--- src/rtl/load_store_unit.sv ---
// load_store_unit: single-outstanding load/store unit between a core and a
// word-wide memory whose words are stored big-endian-in-lanes (bits [31:24]
// hold the byte at the word address, bits [7:0] the byte at address+3).
// Loads and stores are presented little-endian to the core, so word data is
// byte-swapped and sub-word stores go through a read-modify-write.
//
// Optional build macro: LSU_RANGE_CHECK_EN -- when defined, any access whose
// byte address is >= MEM_BYTES is reported as an error and never touches
// memory. When undefined, the address is passed to memory unchecked.
module load_store_unit #(
  parameter int unsigned MEM_BYTES = 4096
) (
  input  logic        clock,
  input  logic        reset_n,
  input  logic        req_valid,
  output logic        req_ready,
  input  logic        req_write,
  input  logic [1:0]  req_size,
  input  logic        req_unsigned,
  input  logic [31:0] req_addr,
  input  logic [31:0] req_wdata,
  output logic        resp_valid,
  output logic        resp_error,
  output logic [31:0] resp_rdata,
  output logic [31:0] mem_read_addr,
  output logic [31:0] mem_write_addr,
  output logic        mem_write_enable,
  output logic [31:0] mem_write_data,
  input  logic [31:0] mem_read_data
);

  // Access size encodings on req_size (2'b11 is reserved and always faults).
  localparam logic [1:0] SZ_BYTE = 2'b00;
  localparam logic [1:0] SZ_HALF = 2'b01;
  localparam logic [1:0] SZ_WORD = 2'b10;
  localparam logic [1:0] SZ_RSVD = 2'b11;

  // Memory size must be a whole number of words.
  if ((MEM_BYTES % 4) != 0) begin : g_memBytesNotWordMultiple
    $error("load_store_unit: MEM_BYTES must be a multiple of 4");
  end

  typedef enum logic [2:0] {
    IDLE,
    LOAD,
    RMW_RD,
    WRITE,
    DONE
  } state_t;

  state_t      r_state;
  state_t      w_stateNext;

  // Latched request fields needed after the accept edge.
  logic [1:0]  r_size;
  logic        r_unsigned;
  logic [1:0]  r_lane;
  logic [15:0] r_wdata;

  // Registered outputs.
  logic        r_respValid;
  logic        r_respError;
  logic [31:0] r_respRdata;
  logic [31:0] r_memAddr;
  logic        r_memWe;
  logic [31:0] r_memWdata;

  // Decode of the incoming request.
  logic        w_misaligned;
  logic        w_outOfRange;
  logic        w_reqError;

  // Load formatting and store merge datapaths.
  logic [7:0]  w_loadLow;
  logic [7:0]  w_loadHigh;
  logic [31:0] w_loadData;
  logic [31:0] w_mergeData;

  // Reverse byte order between memory lanes and core-visible little-endian.
  function automatic logic [31:0] byteSwap(input logic [31:0] word);
    byteSwap = {word[7:0], word[15:8], word[23:16], word[31:24]};
  endfunction

  // Extract the byte that lives at word offset k (offset 0 is bits [31:24]).
  function automatic logic [7:0] laneByte(input logic [31:0] word,
                                          input logic [1:0]  k);
    case (k)
      2'd0:    laneByte = word[31:24];
      2'd1:    laneByte = word[23:16];
      2'd2:    laneByte = word[15:8];
      default: laneByte = word[7:0];
    endcase
  endfunction

  // Replace the byte at word offset k, leaving the other three intact.
  function automatic logic [31:0] setLane(input logic [31:0] word,
                                          input logic [1:0]  k,
                                          input logic [7:0]  value);
    logic [31:0] result;
    result = word;
    case (k)
      2'd0:    result[31:24] = value;
      2'd1:    result[23:16] = value;
      2'd2:    result[15:8]  = value;
      default: result[7:0]   = value;
    endcase
    setLane = result;
  endfunction

  assign w_misaligned = (req_size == SZ_RSVD) ||
                        ((req_size == SZ_HALF) && req_addr[0]) ||
                        ((req_size == SZ_WORD) && (req_addr[1:0] != 2'b00));

`ifdef LSU_RANGE_CHECK_EN
  localparam logic [31:0] LP_MEM_LIMIT = 32'(MEM_BYTES);
  assign w_outOfRange = (req_addr >= LP_MEM_LIMIT);
`else
  assign w_outOfRange = 1'b0;
`endif

  assign w_reqError = w_misaligned || w_outOfRange;

  // Next-state selection: route each accepted access down its own path.
  always_comb begin
    w_stateNext = r_state;
    case (r_state)
      IDLE: begin
        if (req_valid) begin
          if (w_reqError) begin
            w_stateNext = DONE;
          end else if (!req_write) begin
            w_stateNext = LOAD;
          end else if (req_size == SZ_WORD) begin
            w_stateNext = WRITE;
          end else begin
            w_stateNext = RMW_RD;
          end
        end
      end
      LOAD:    w_stateNext = DONE;
      RMW_RD:  w_stateNext = WRITE;
      WRITE:   w_stateNext = DONE;
      DONE:    w_stateNext = IDLE;
      default: w_stateNext = IDLE;
    endcase
  end

  // State register; reset abandons whatever access is in flight.
  always_ff @(posedge clock or negedge reset_n) begin
    if (!reset_n) begin
      r_state <= IDLE;
    end else begin
      r_state <= w_stateNext;
    end
  end

  // Format the memory word as a load result, extending sub-word values.
  always_comb begin
    w_loadLow  = laneByte(mem_read_data, r_lane);
    w_loadHigh = laneByte(mem_read_data, r_lane + 2'd1);
    w_loadData = '0;
    case (r_size)
      SZ_BYTE: w_loadData = {{24{~r_unsigned & w_loadLow[7]}}, w_loadLow};
      SZ_HALF: w_loadData = {{16{~r_unsigned & w_loadHigh[7]}}, w_loadHigh, w_loadLow};
      default: w_loadData = byteSwap(mem_read_data);
    endcase
  end

  // Merge sub-word store data into the word read back from memory.
  always_comb begin
    w_mergeData = setLane(mem_read_data, r_lane, r_wdata[7:0]);
    if (r_size == SZ_HALF) begin
      w_mergeData = setLane(w_mergeData, r_lane + 2'd1, r_wdata[15:8]);
    end
  end

  // Request latching and all registered outputs, advanced per state.
  always_ff @(posedge clock or negedge reset_n) begin
    if (!reset_n) begin
      r_size      <= '0;
      r_unsigned  <= 1'b0;
      r_lane      <= '0;
      r_wdata     <= '0;
      r_respValid <= 1'b0;
      r_respError <= 1'b0;
      r_respRdata <= '0;
      r_memAddr   <= '0;
      r_memWe     <= 1'b0;
      r_memWdata  <= '0;
    end else begin
      case (r_state)
        IDLE: begin
          r_respValid <= 1'b0;
          r_respError <= 1'b0;
          r_respRdata <= '0;
          r_memWe     <= 1'b0;
          if (req_valid) begin
            r_size     <= req_size;
            r_unsigned <= req_unsigned;
            r_lane     <= req_addr[1:0];
            r_wdata    <= req_wdata[15:0];
            r_memAddr  <= {req_addr[31:2], 2'b00};
            if (w_reqError) begin
              r_respValid <= 1'b1;
              r_respError <= 1'b1;
            end else if (req_write && (req_size == SZ_WORD)) begin
              r_memWe    <= 1'b1;
              r_memWdata <= byteSwap(req_wdata);
            end
          end
        end
        LOAD: begin
          r_respValid <= 1'b1;
          r_respRdata <= w_loadData;
        end
        RMW_RD: begin
          r_memWe    <= 1'b1;
          r_memWdata <= w_mergeData;
        end
        WRITE: begin
          r_memWe     <= 1'b0;
          r_respValid <= 1'b1;
          r_respRdata <= '0;
        end
        DONE: begin
          r_respValid <= 1'b0;
          r_respError <= 1'b0;
          r_respRdata <= '0;
        end
        default: begin
          r_respValid <= 1'b0;
          r_respError <= 1'b0;
          r_memWe     <= 1'b0;
        end
      endcase
    end
  end

  assign req_ready        = (r_state == IDLE);
  assign resp_valid       = r_respValid;
  assign resp_error       = r_respError;
  assign resp_rdata       = r_respRdata;
  assign mem_read_addr    = r_memAddr;
  assign mem_write_addr   = r_memAddr;
  assign mem_write_enable = r_memWe;
  assign mem_write_data   = r_memWdata;

endmodule

--- config.mk ---
export PLATFORM = ihp-sg13g2
export DESIGN_NAME = load_store_unit
export DESIGN_NICKNAME = d
export VERILOG_FILES = /design/src/rtl/load_store_unit.sv
export SDC_FILE = /design/constraint.sdc
export NUM_CORES = 1
export LEC_CHECK = 0
export ABC_AREA = 1
export ABC_CLOCK_PERIOD_IN_PS = 3400
export BUFFER_PORTS_ARGS = -buffer_cell sg13g2_buf_1
export CAP_MARGIN = 20
export CORE_ASPECT_RATIO = 0.7
export CORE_MARGIN = 20
export CORE_UTILIZATION = 30
export CTS_CLUSTER_SIZE = 7
export DETAILED_ROUTE_END_ITERATION = 12
export MAX_ROUTING_LAYER = Metal4
export PLACE_DENSITY = 0.52
export SETUP_SLACK_MARGIN = 0.1
export SLEW_MARGIN = 20
export SYNTH_ARGS = -nofsm -noshare
export SYNTH_HDL_FRONTEND = slang
export SYNTH_SLANG_ARGS = --single-unit
--- constraint.sdc ---
create_clock -name clock -period 3.4 [get_ports clock]
set_clock_uncertainty 0.05 [all_clocks]
set_input_delay 0.34 -clock clock [delete_from_list [all_inputs] [get_ports clock]]
set_output_delay 0.34 -clock clock [all_outputs]
set_load 0.05 [all_outputs]
# --- Word-level counts from Yosys, hierarchy flattened ---
# Cells that the tools add are included.
totals:
  ff_bits: 121
  word_cells: 80
  out_inout_bits: 132
  inputBits: 103
classes:
  muxes: 30
  n_eq_ne: 15
  n_reduce_logical: 20
  add_sub_neg: 1
  bitwise: 3
ops:
  columns: ["op", "n"]
  rows:
  - ["$pmux W32 S2", 3]
  - ["$mux W32", 4]
  - ["$mux W8", 8]
  - ["$pmux W8 S3", 2]
  - ["$reduce_or A3 Y1", 4]
  - ["$pmux W3 S3", 1]
  - ["$eq A2 B1 Y1 const B", 4]
  - ["$eq A2 B2 Y1 const B", 4]
  - ["$eq A3 B2 Y1 const B", 2]
  - ["$logic_not A2 Y1", 3]
  - ["$mux W1", 6]
  - ["$mux W3", 2]
  - ["$pmux W1 S3", 2]
  - ["$reduce_bool A2 Y1", 3]
  - ["$ne A2 B2 Y1 const B", 2]
  - ["$reduce_and A4 Y1", 1]
  - ["$reduce_or A2 Y1", 2]
  - ["$eq A3 B1 Y1 const B", 1]
  - ["$eq A3 B3 Y1 const B", 1]
  - ["$logic_and A1 B1 Y1", 3]
  - ["$logic_not A3 Y1", 1]
  - ["$add A2 B1 Y2 const B", 1]
  - ["$and A1 B1 Y1", 2]
  - ["$logic_or A1 B1 Y1", 2]
  - ["5 further kinds", 5]

# --- Logic depth before layout (Yosys ltp) ---
# Gate-level depths: netlist of the first run.
logic_depth:
  depth_word: 7
  depth_mapped: 13

# --- Worst setup path before layout of the first run ---
# OpenSTA, ideal clock, no wires.
synth_timing:
  kind: "register -> register"
  from: "register r_state[0]"
  to: "register r_memWdata[12], in the netlist mem_write_data[12]"
  synth_period_minus_slack_ps: 1226
  setup_slack_ps: 2174
  path_stages_with_launch: 12
  n_path_buf: 3
  required_ps: 3229
  t_arrival_ps: 1054
  path_cell_list: "dfrbpq_1 > nor2_2 > inv_2 > nor2_2 > nand2_2 > nor2b_1 > o21ai_1 > buf_2 > buf_8 > buf_8 > nand2_1 > o21ai_1"
synth_via:
  elab_chain_cells: 3
  elab_cells_between_ends: 8
  cone_classes: "eq/ne (4); mux (1); reduce/logical (3)"
synth_lines:
  columns: ["element", "line_no", "rtl"]
  rows:
  - ["start, declared", "51", "state_t r_state;"]
  - ["start signal, assigned", "153", "r_state <= w_stateNext;"]
  - ["$logic_not A3 Y1 (*)", null, null]
  - ["net req_ready", "16", "output logic req_ready,"]
  - ["$ne A2 B1 Y1 (no source line) (tied with other cells)", null, null]
  - ["$reduce_and A4 Y1 (no source line)", null, null]
  - ["end signal, assigned", "208", "r_memWdata <= byteSwap(req_wdata);"]
  - ["end signal, assigned", "218", "r_memWdata <= w_mergeData;"]
  - ["end, declared", "66", "logic [31:0] r_memWdata;"]
# Mark *: on every way through the listed nets, which the timed path passes. The rest lies on a longest branch.
# A chain may end at the register's enable or synchronous reset.

# --- Final worst setup path of the first run ---
layout_timing:
  from: "register r_state[0]"
  to: "register r_wdata[10]"
layout_via:
  elab_chain_cells: 2
layout_lines:
  columns: ["element", "line_no", "rtl"]
  rows:
  - ["$logic_not A3 Y1", "191", "case (r_state)"]
  - ["$reduce_and A2 Y1 (no source line)", null, null]
  - ["end signal, assigned", "201", "r_wdata <= req_wdata[15:0];"]
  - ["end, declared", "58", "logic [15:0] r_wdata;"]
# No other way between the ends.

==> results.md, run 1 <==
- Status: finished with violations
- Failing checks: max-fanout violations
- Number of global-route vias before repair: 6,680
- Crit-path cells: nor2_2 > inv_2 > nor2_2 > nand2_2 > buf_1 > buf_1 > buf_1 > buf_1 > buf_1 > buf_1 > nor2_1 > a21oi_1
- Total GRT Usage: 10.7%
- Finished Core Util: 38.2%
- Finished layout cell area: 14,800 sq um
- Num ports: 235
- Mapped Avg Cell Area: 15.4 sq um
- Clock root buffer: buf_8
- First-pass GRT wire length: 49,800 um
- Placed cell areas: 13,300 sq um
- Top cells by area, synth: dfrbpq_1 (49%), nand2_1 (14%), mux2_1 (5.8%)
- Largest net degree at the start of global routing: 17
- CP max-delay cell: buf_1
- Hold_ws: 0.113 ns
- Peak per-stage delay on the critical path: 0.23 ns
- PwrDens: 544 nW/um^2
- Worst hold-check path type: primary input to flop
- Layout net count: 1,161
- DP Cell Count: 1,007
- Most frequent cells in the layout: buf_1 (310), nand2_1 (239), dfrbpq_1 (121)
- Yosys top cell area share: 49.5%
- DR vias: 6,158
- Min cycle time layout: 1.87 ns
- Setup CP Type: flop to flop
- Initial antenna violation count: 0
- Chip height: 207 um
- Compound-gate portion of the synthesized area: 11.6%
- Crit path DAT: 2.06 ns
- Setup TNS: 0 ns
- Simple-gate share of the synthesized area: 23.2%
- Hold Startpoint: req_addr[17]
- Max-slew headroom: 79.8%
- Gate Count Post-Synth: 778
- Sequential share of the synthesized area: 49.5%
- Crit path from: r_state[0]
- Clock-pin slew of the registers on the worst-case setup and hold paths: 0.02 ns
- Core area: 38,800 sq um
- # diodes: 0
- Netlist Area Pre-Place: 12,000 sq um
- Place WS: 1.42 ns
- Num CTS Buffers: 49
- Num rows: 43
- Final wirelength: 34,300 um
- FF-to-FF Start: r_state[0]
- Worst Hold Depth: 2
- Length of the first detailed-routing pass in iterations: 4
- Peak supply drop: 8520 uV
- WP data required: 3.59 ns
- Least-Margin Pin Slew: 0.507 ns
- RSZ-0062 raised after global routing: false
- DRC viols: 0
- Worst-skew pair later-pin latency: 0.36 ns
- DRT iter0 DRCs: 217
- Setup ws final: 1.53 ns
- Die Footprint: 57,800 sq um
- Post-CTS Setup Inserts: 0
- GPL Wtd Cong: 0.720
- Syn-to-layout area delta: 23.7%
- Ys Warns: 1
- CTS resizes: 0
- R2R depth: 12
- Final setup viols: 0
- Post-synthesis xor/xnor area fraction: 0%
- Initial Util: 30.9%
- Fin cells: 1,063
- Max-Cap Viols: 0
- Final period utilization: 55.1%
- Post-route ant nets: 0
- Flops & latches, synth: 121
- Library cells used by synthesis: 24
- Pleak: 1580 nW
- Pins Over Slew Limit: 0
- Endpoint class of the critical path: flop
- Largest family of logic cells by synthesized area: simple AND/OR/NAND/NOR gates
- Sinks on Clock Net: 121
- CTS tree: built
- Die W: 279 um
- Hpwl dp: 28,600 um
- WL/cell: 32.3 um
- Post-CTS Hold Fix Bufs: 0
- Longest Clk Path Bufs: 3
- Tot Pwr: 8.05 mW
- H-tree depth: 5
- R2r setup slk: 1.53 ns
- Yosys top cell by area: dfrbpq_1
- Most common cell after layout, fill and taps aside: buf_1
- Mux cell area share after synthesis: 5.75%
- Most used cell, CP: buf_1
- IO Port Bufs: 230
- Final Hold Fails: 0
- Tap cell count: 0
- Worst Path Max Fanout: 8
- Fmax: 534 MHz
- CP Launch Type: flop
- Via/cell ratio: 5.79
- Share of layout cells above drive strength 1: 6.59%
- Grt ovf: 0
- Max-fanout violation count: 1
==> registers in the layout, indices dropped and copies added (netlist names), 2 cells and up <==
signal          count
r_size              2
mem_read_addr      30
mem_write_data     32
r_wdata            16
resp_rdata         32
r_state             3
r_lane              2
==> path summary, 6_finish.rpt <==
check | endpoint
max | r_wdata[10]
min | mem_read_addr[17]
max reg2reg | r_wdata[10]
min reg2reg | mem_write_data[21]
max in group asynchronous | mem_read_addr[22]
min in group asynchronous | r_size[0]
==> metal layers <==
layer	part of all wire, %	wire [um]	GRT usage [%]
Metal4	1.2	408	0.0378
Metal3	52	17700	14.7
Metal2	47	16100	16.4
Metal5	0	0	-
==> cell type report <==
type | count | area (sq um)
repair buffers | 310 | 2250
tie cells | 4 | 29.0
multi-input cells | 538 | 4860
fillers | 2500 | 24000
clock buffers | 49 | 1500
inverters | 34 | 207
clock inverters | 7 | 38.1
flip-flops and latches | 121 | 5930
==> critical path: cells and delay by family (launching register included) <==
kind / cells / cell delay, ns
buf+inv: 7 / 1.24
flops: 1 / 0.19
compound gates: 1 / 0.06
simple gates: 4 / 0.20
==> report_power, final <==
group	switching, mW	internal [mW]	total (mW)
sequential	0.261	2.76	3.02
clock	0.559	1.40	1.96
combinational	2.25	0.822	3.08
==> synthesized netlist by cell type <==
cell type	n
nand2b_1	1
buf_8	11
a21o_1	1
nand3_1	68
inv_2	6
nand2_1	239
tielo	1
mux2_1	38
nand3b_1	1
buf_16	3
buf_1	50
nor2_2	9
nand2_2	4
a21oi_1	45
o21ai_1	47
inv_1	26
nor3_1	2
inv_4	2
dfrbpq_1	121
a22oi_1	50
buf_4	7
buf_2	13
nor2b_1	5
nor2_1	28
==> kinds of logic (layout without fill, tap and decap cells) <==
kind of cell	count (synthesis)	count (layout)
simple gates	357	357
compound gates	143	143
flops	121	121
buf+inv	118	400
mux	38	38
other cells	1	4
Note: power is estimated with default switching activity, not from simulation.
==> run 2, diff against run 1 <==
Settings changed: ABC_CLOCK_PERIOD_IN_PS 3400 to 1900.
Clock period 3.4 ns to 1.9 ns, I/O delays scaled along.
==> run 2 against run 1 <==
Compared with the run above:
- the run still ends with max-fanout violations unresolved
- global-route usage rose by 0.45 points
- utilization up 2.9 points
- wire length up 3.8%
- die area did not move
- sequential power is 79% higher
- worst setup slack got worse by 1.1 ns
- critical path type unchanged
- largest cell class unchanged
- highest routed layer unchanged
==> results.md, run 2 (synthesized netlist as in run 1, its figures left out) <==
- Status: finished with violations (unchanged)
- Failing checks: max-fanout violations (unchanged)
- Initial Util: 30.9% (unchanged)
- Clock-pin slew of the registers on the worst-case setup and hold paths: 0.02 ns (about the same)
- Num CTS Buffers: 49 (unchanged)
- Final setup viols: 0 (unchanged)
- Setup TNS: 0 ns (unchanged)
- Tap cell count: 0 (unchanged)
- WP data required: 2.10 ns (was 3.59 ns)
- WL/cell: 31.4 um (was 32.3 um)
- CP max-delay cell: dfrbpq_1 (was buf_1)
- Share of layout cells above drive strength 1: 6.96% (was 6.59%)
- Crit-path cells: inv_4 > nand2_1 > nor2b_1 > nor2_1 > nand2_1 > nand3_1 > buf_1 > buf_1 > nand3_1 > nand2_1 > nand2_1 (was nor2_2 > inv_2 > nor2_2 > nand2_2 > buf_1 > buf_1 > buf_1 > buf_1 > buf_1 > buf_1 > nor2_1 > a21oi_1)
- Via/cell ratio: 5.65 (was 5.79)
- DR vias: 6,409 (was 6,158)
- Largest net degree at the start of global routing: 17 (unchanged)
- Worst hold-check path type: primary input to flop (unchanged)
- Max-Cap Viols: 0 (unchanged)
- Fmax: 674 MHz (was 534 MHz)
- Initial antenna violation count: 0 (unchanged)
- Grt ovf: 0 (unchanged)
- Worst-skew pair later-pin latency: 0.37 ns (was 0.36 ns)
- First-pass GRT wire length: 51,900 um (was 49,800 um)
- Endpoint class of the critical path: flop (unchanged)
- CP Launch Type: flop (unchanged)
- Sinks on Clock Net: 121 (unchanged)
- H-tree depth: 5 (unchanged)
- IO Port Bufs: 230 (unchanged)
- Total GRT Usage: 11.2% (was 10.7%)
- Min cycle time layout: 1.48 ns (was 1.87 ns)
- Number of global-route vias before repair: 6,849 (was 6,680)
- Pleak: 1530 nW (was 1580 nW)
- Metal3 routed WL: 17,900 um (was 17,700 um)
- Metal4 WL: 522 um (was 408 um)
- Post-route ant nets: 0 (unchanged)
- Max-fanout violation count: 1 (unchanged)
- Length of the first detailed-routing pass in iterations: 5 (was 4)
- Pins Over Slew Limit: 0 (unchanged)
- DR top layer: Metal4 (unchanged)
- Hold_ws: 0.0164 ns (was 0.113 ns)
- Longest Clk Path Bufs: 3 (unchanged)
- Layout net count: 1,233 (was 1,161)
- DRC viols: 0 (unchanged)
- DRT Metal2 WL: 17,100 um (was 16,100 um)
- RSZ-0062 raised after global routing: false (unchanged)
- Final wirelength: 35,600 um (was 34,300 um)
- Peak supply drop: 13,700 uV (was 8520 uV)
- Final period utilization: 78.1% (was 55.1%)
- Most used cell, CP: nand2_1 (was buf_1)
- Core area: 38,800 sq um (unchanged)
- CTS tree: built (unchanged)
- DRT iter0 DRCs: 246 (was 217)
- Peak per-stage delay on the critical path: 0.27 ns (was 0.23 ns)
- Most frequent cells in the layout: buf_1 (312), nand2_1 (239), dfrbpq_1 (121) (was buf_1 (310), nand2_1 (239), dfrbpq_1 (121))
- PwrDens: 916 nW/um^2 (was 544 nW/um^2)
- Worst Path Max Fanout: 8 (unchanged)
- Least-Margin Pin Slew: 0.340 ns (was 0.507 ns)
- CTS resizes: 0 (unchanged)
- Crit path DAT: 1.68 ns (was 2.06 ns)
- Max-slew headroom: 86.5% (was 79.8%)
- # diodes: 0 (unchanged)
- Hpwl dp: 28,700 um (was 28,600 um)
- Clock root buffer: buf_8 (unchanged)
- Most common cell after layout, fill and taps aside: buf_1 (unchanged)
- Tot Pwr: 14.6 mW (was 8.05 mW)
- Final Hold Fails: 0 (unchanged)
- Num ports: 235 (unchanged)
- GPL Wtd Cong: 0.724 (was 0.720)
- Syn-to-layout area delta: 33.0% (was 23.7%)
- Setup CP Type: flop to flop (unchanged)
- Num rows: 43 (unchanged)
- Die Footprint: 57,800 sq um (unchanged)
- Die W: 279 um (unchanged)
- Chip height: 207 um (unchanged)
run 2: critical path: cells and delay by family (launching register included):
kind,cells,cell delay [ns]
flip-flops,1,0.27
buffers and inverters,3,0.45
AND/OR/NAND/NOR,8,0.59
run 2: what timing repair did:
action | 4_1_cts | 5_1_grt
hold buffers | 60 | 1
setup endpoints to repair | 0 | 1
hold endpoints to repair | 59 | 1
setup buffers | 0 | 1
run 2: worst paths after layout:
path	slack (ns)	startpoint	endpoint	cells after the start
worst max-delay path	0.42	r_lane[0]	resp_rdata[8]	11
worst min-delay path	0.02	req_addr[0]	r_lane[0]	3
worst max register to register	0.42	r_lane[0]	resp_rdata[8]	11
worst min register to register	0.23	mem_write_data[19]	mem_write_data[19]	2
max in group asynchronous	1.07	reset_n	r_wdata[10]	3
min in group asynchronous	0.33	reset_n	resp_rdata[11]	2
run 2: layout make-up:
type	instances	area, sq um
multi-input combinational	538	4860
sequential	121	5930
fill	2451	22800
clock inverter	7	38.1
timing repair buffer	382	3370
inverter	34	207
clock buffer	49	1500
tie	4	29.0
run 2: power breakdown:
part           internal, mW  switching [mW]
registers              4.94           0.474
clock network          2.50            1.01
logic                  1.59            4.08
total                  9.03            5.57
run 2: stage by stage:
step,cells,util [%],worst slack (ns),area (sq um)
after floorplan,781,-,0.674,12000
after global placement,1017,34.5,0.259,13400
after detailed placement,1017,34.5,0.236,13400
after CTS,1133,41.0,0.252,15900
after global routing,1135,41.1,0.259,15900
final,1135,41.1,0.417,15900
run 2: metal layers:
metal | up-vias | track usage (%)
Metal2 | 2944 | 17.9
Metal3 | 100 | 14.7
Metal1 | 3365 | -
Metal4 | 0 | 0
Metal5 | - | -
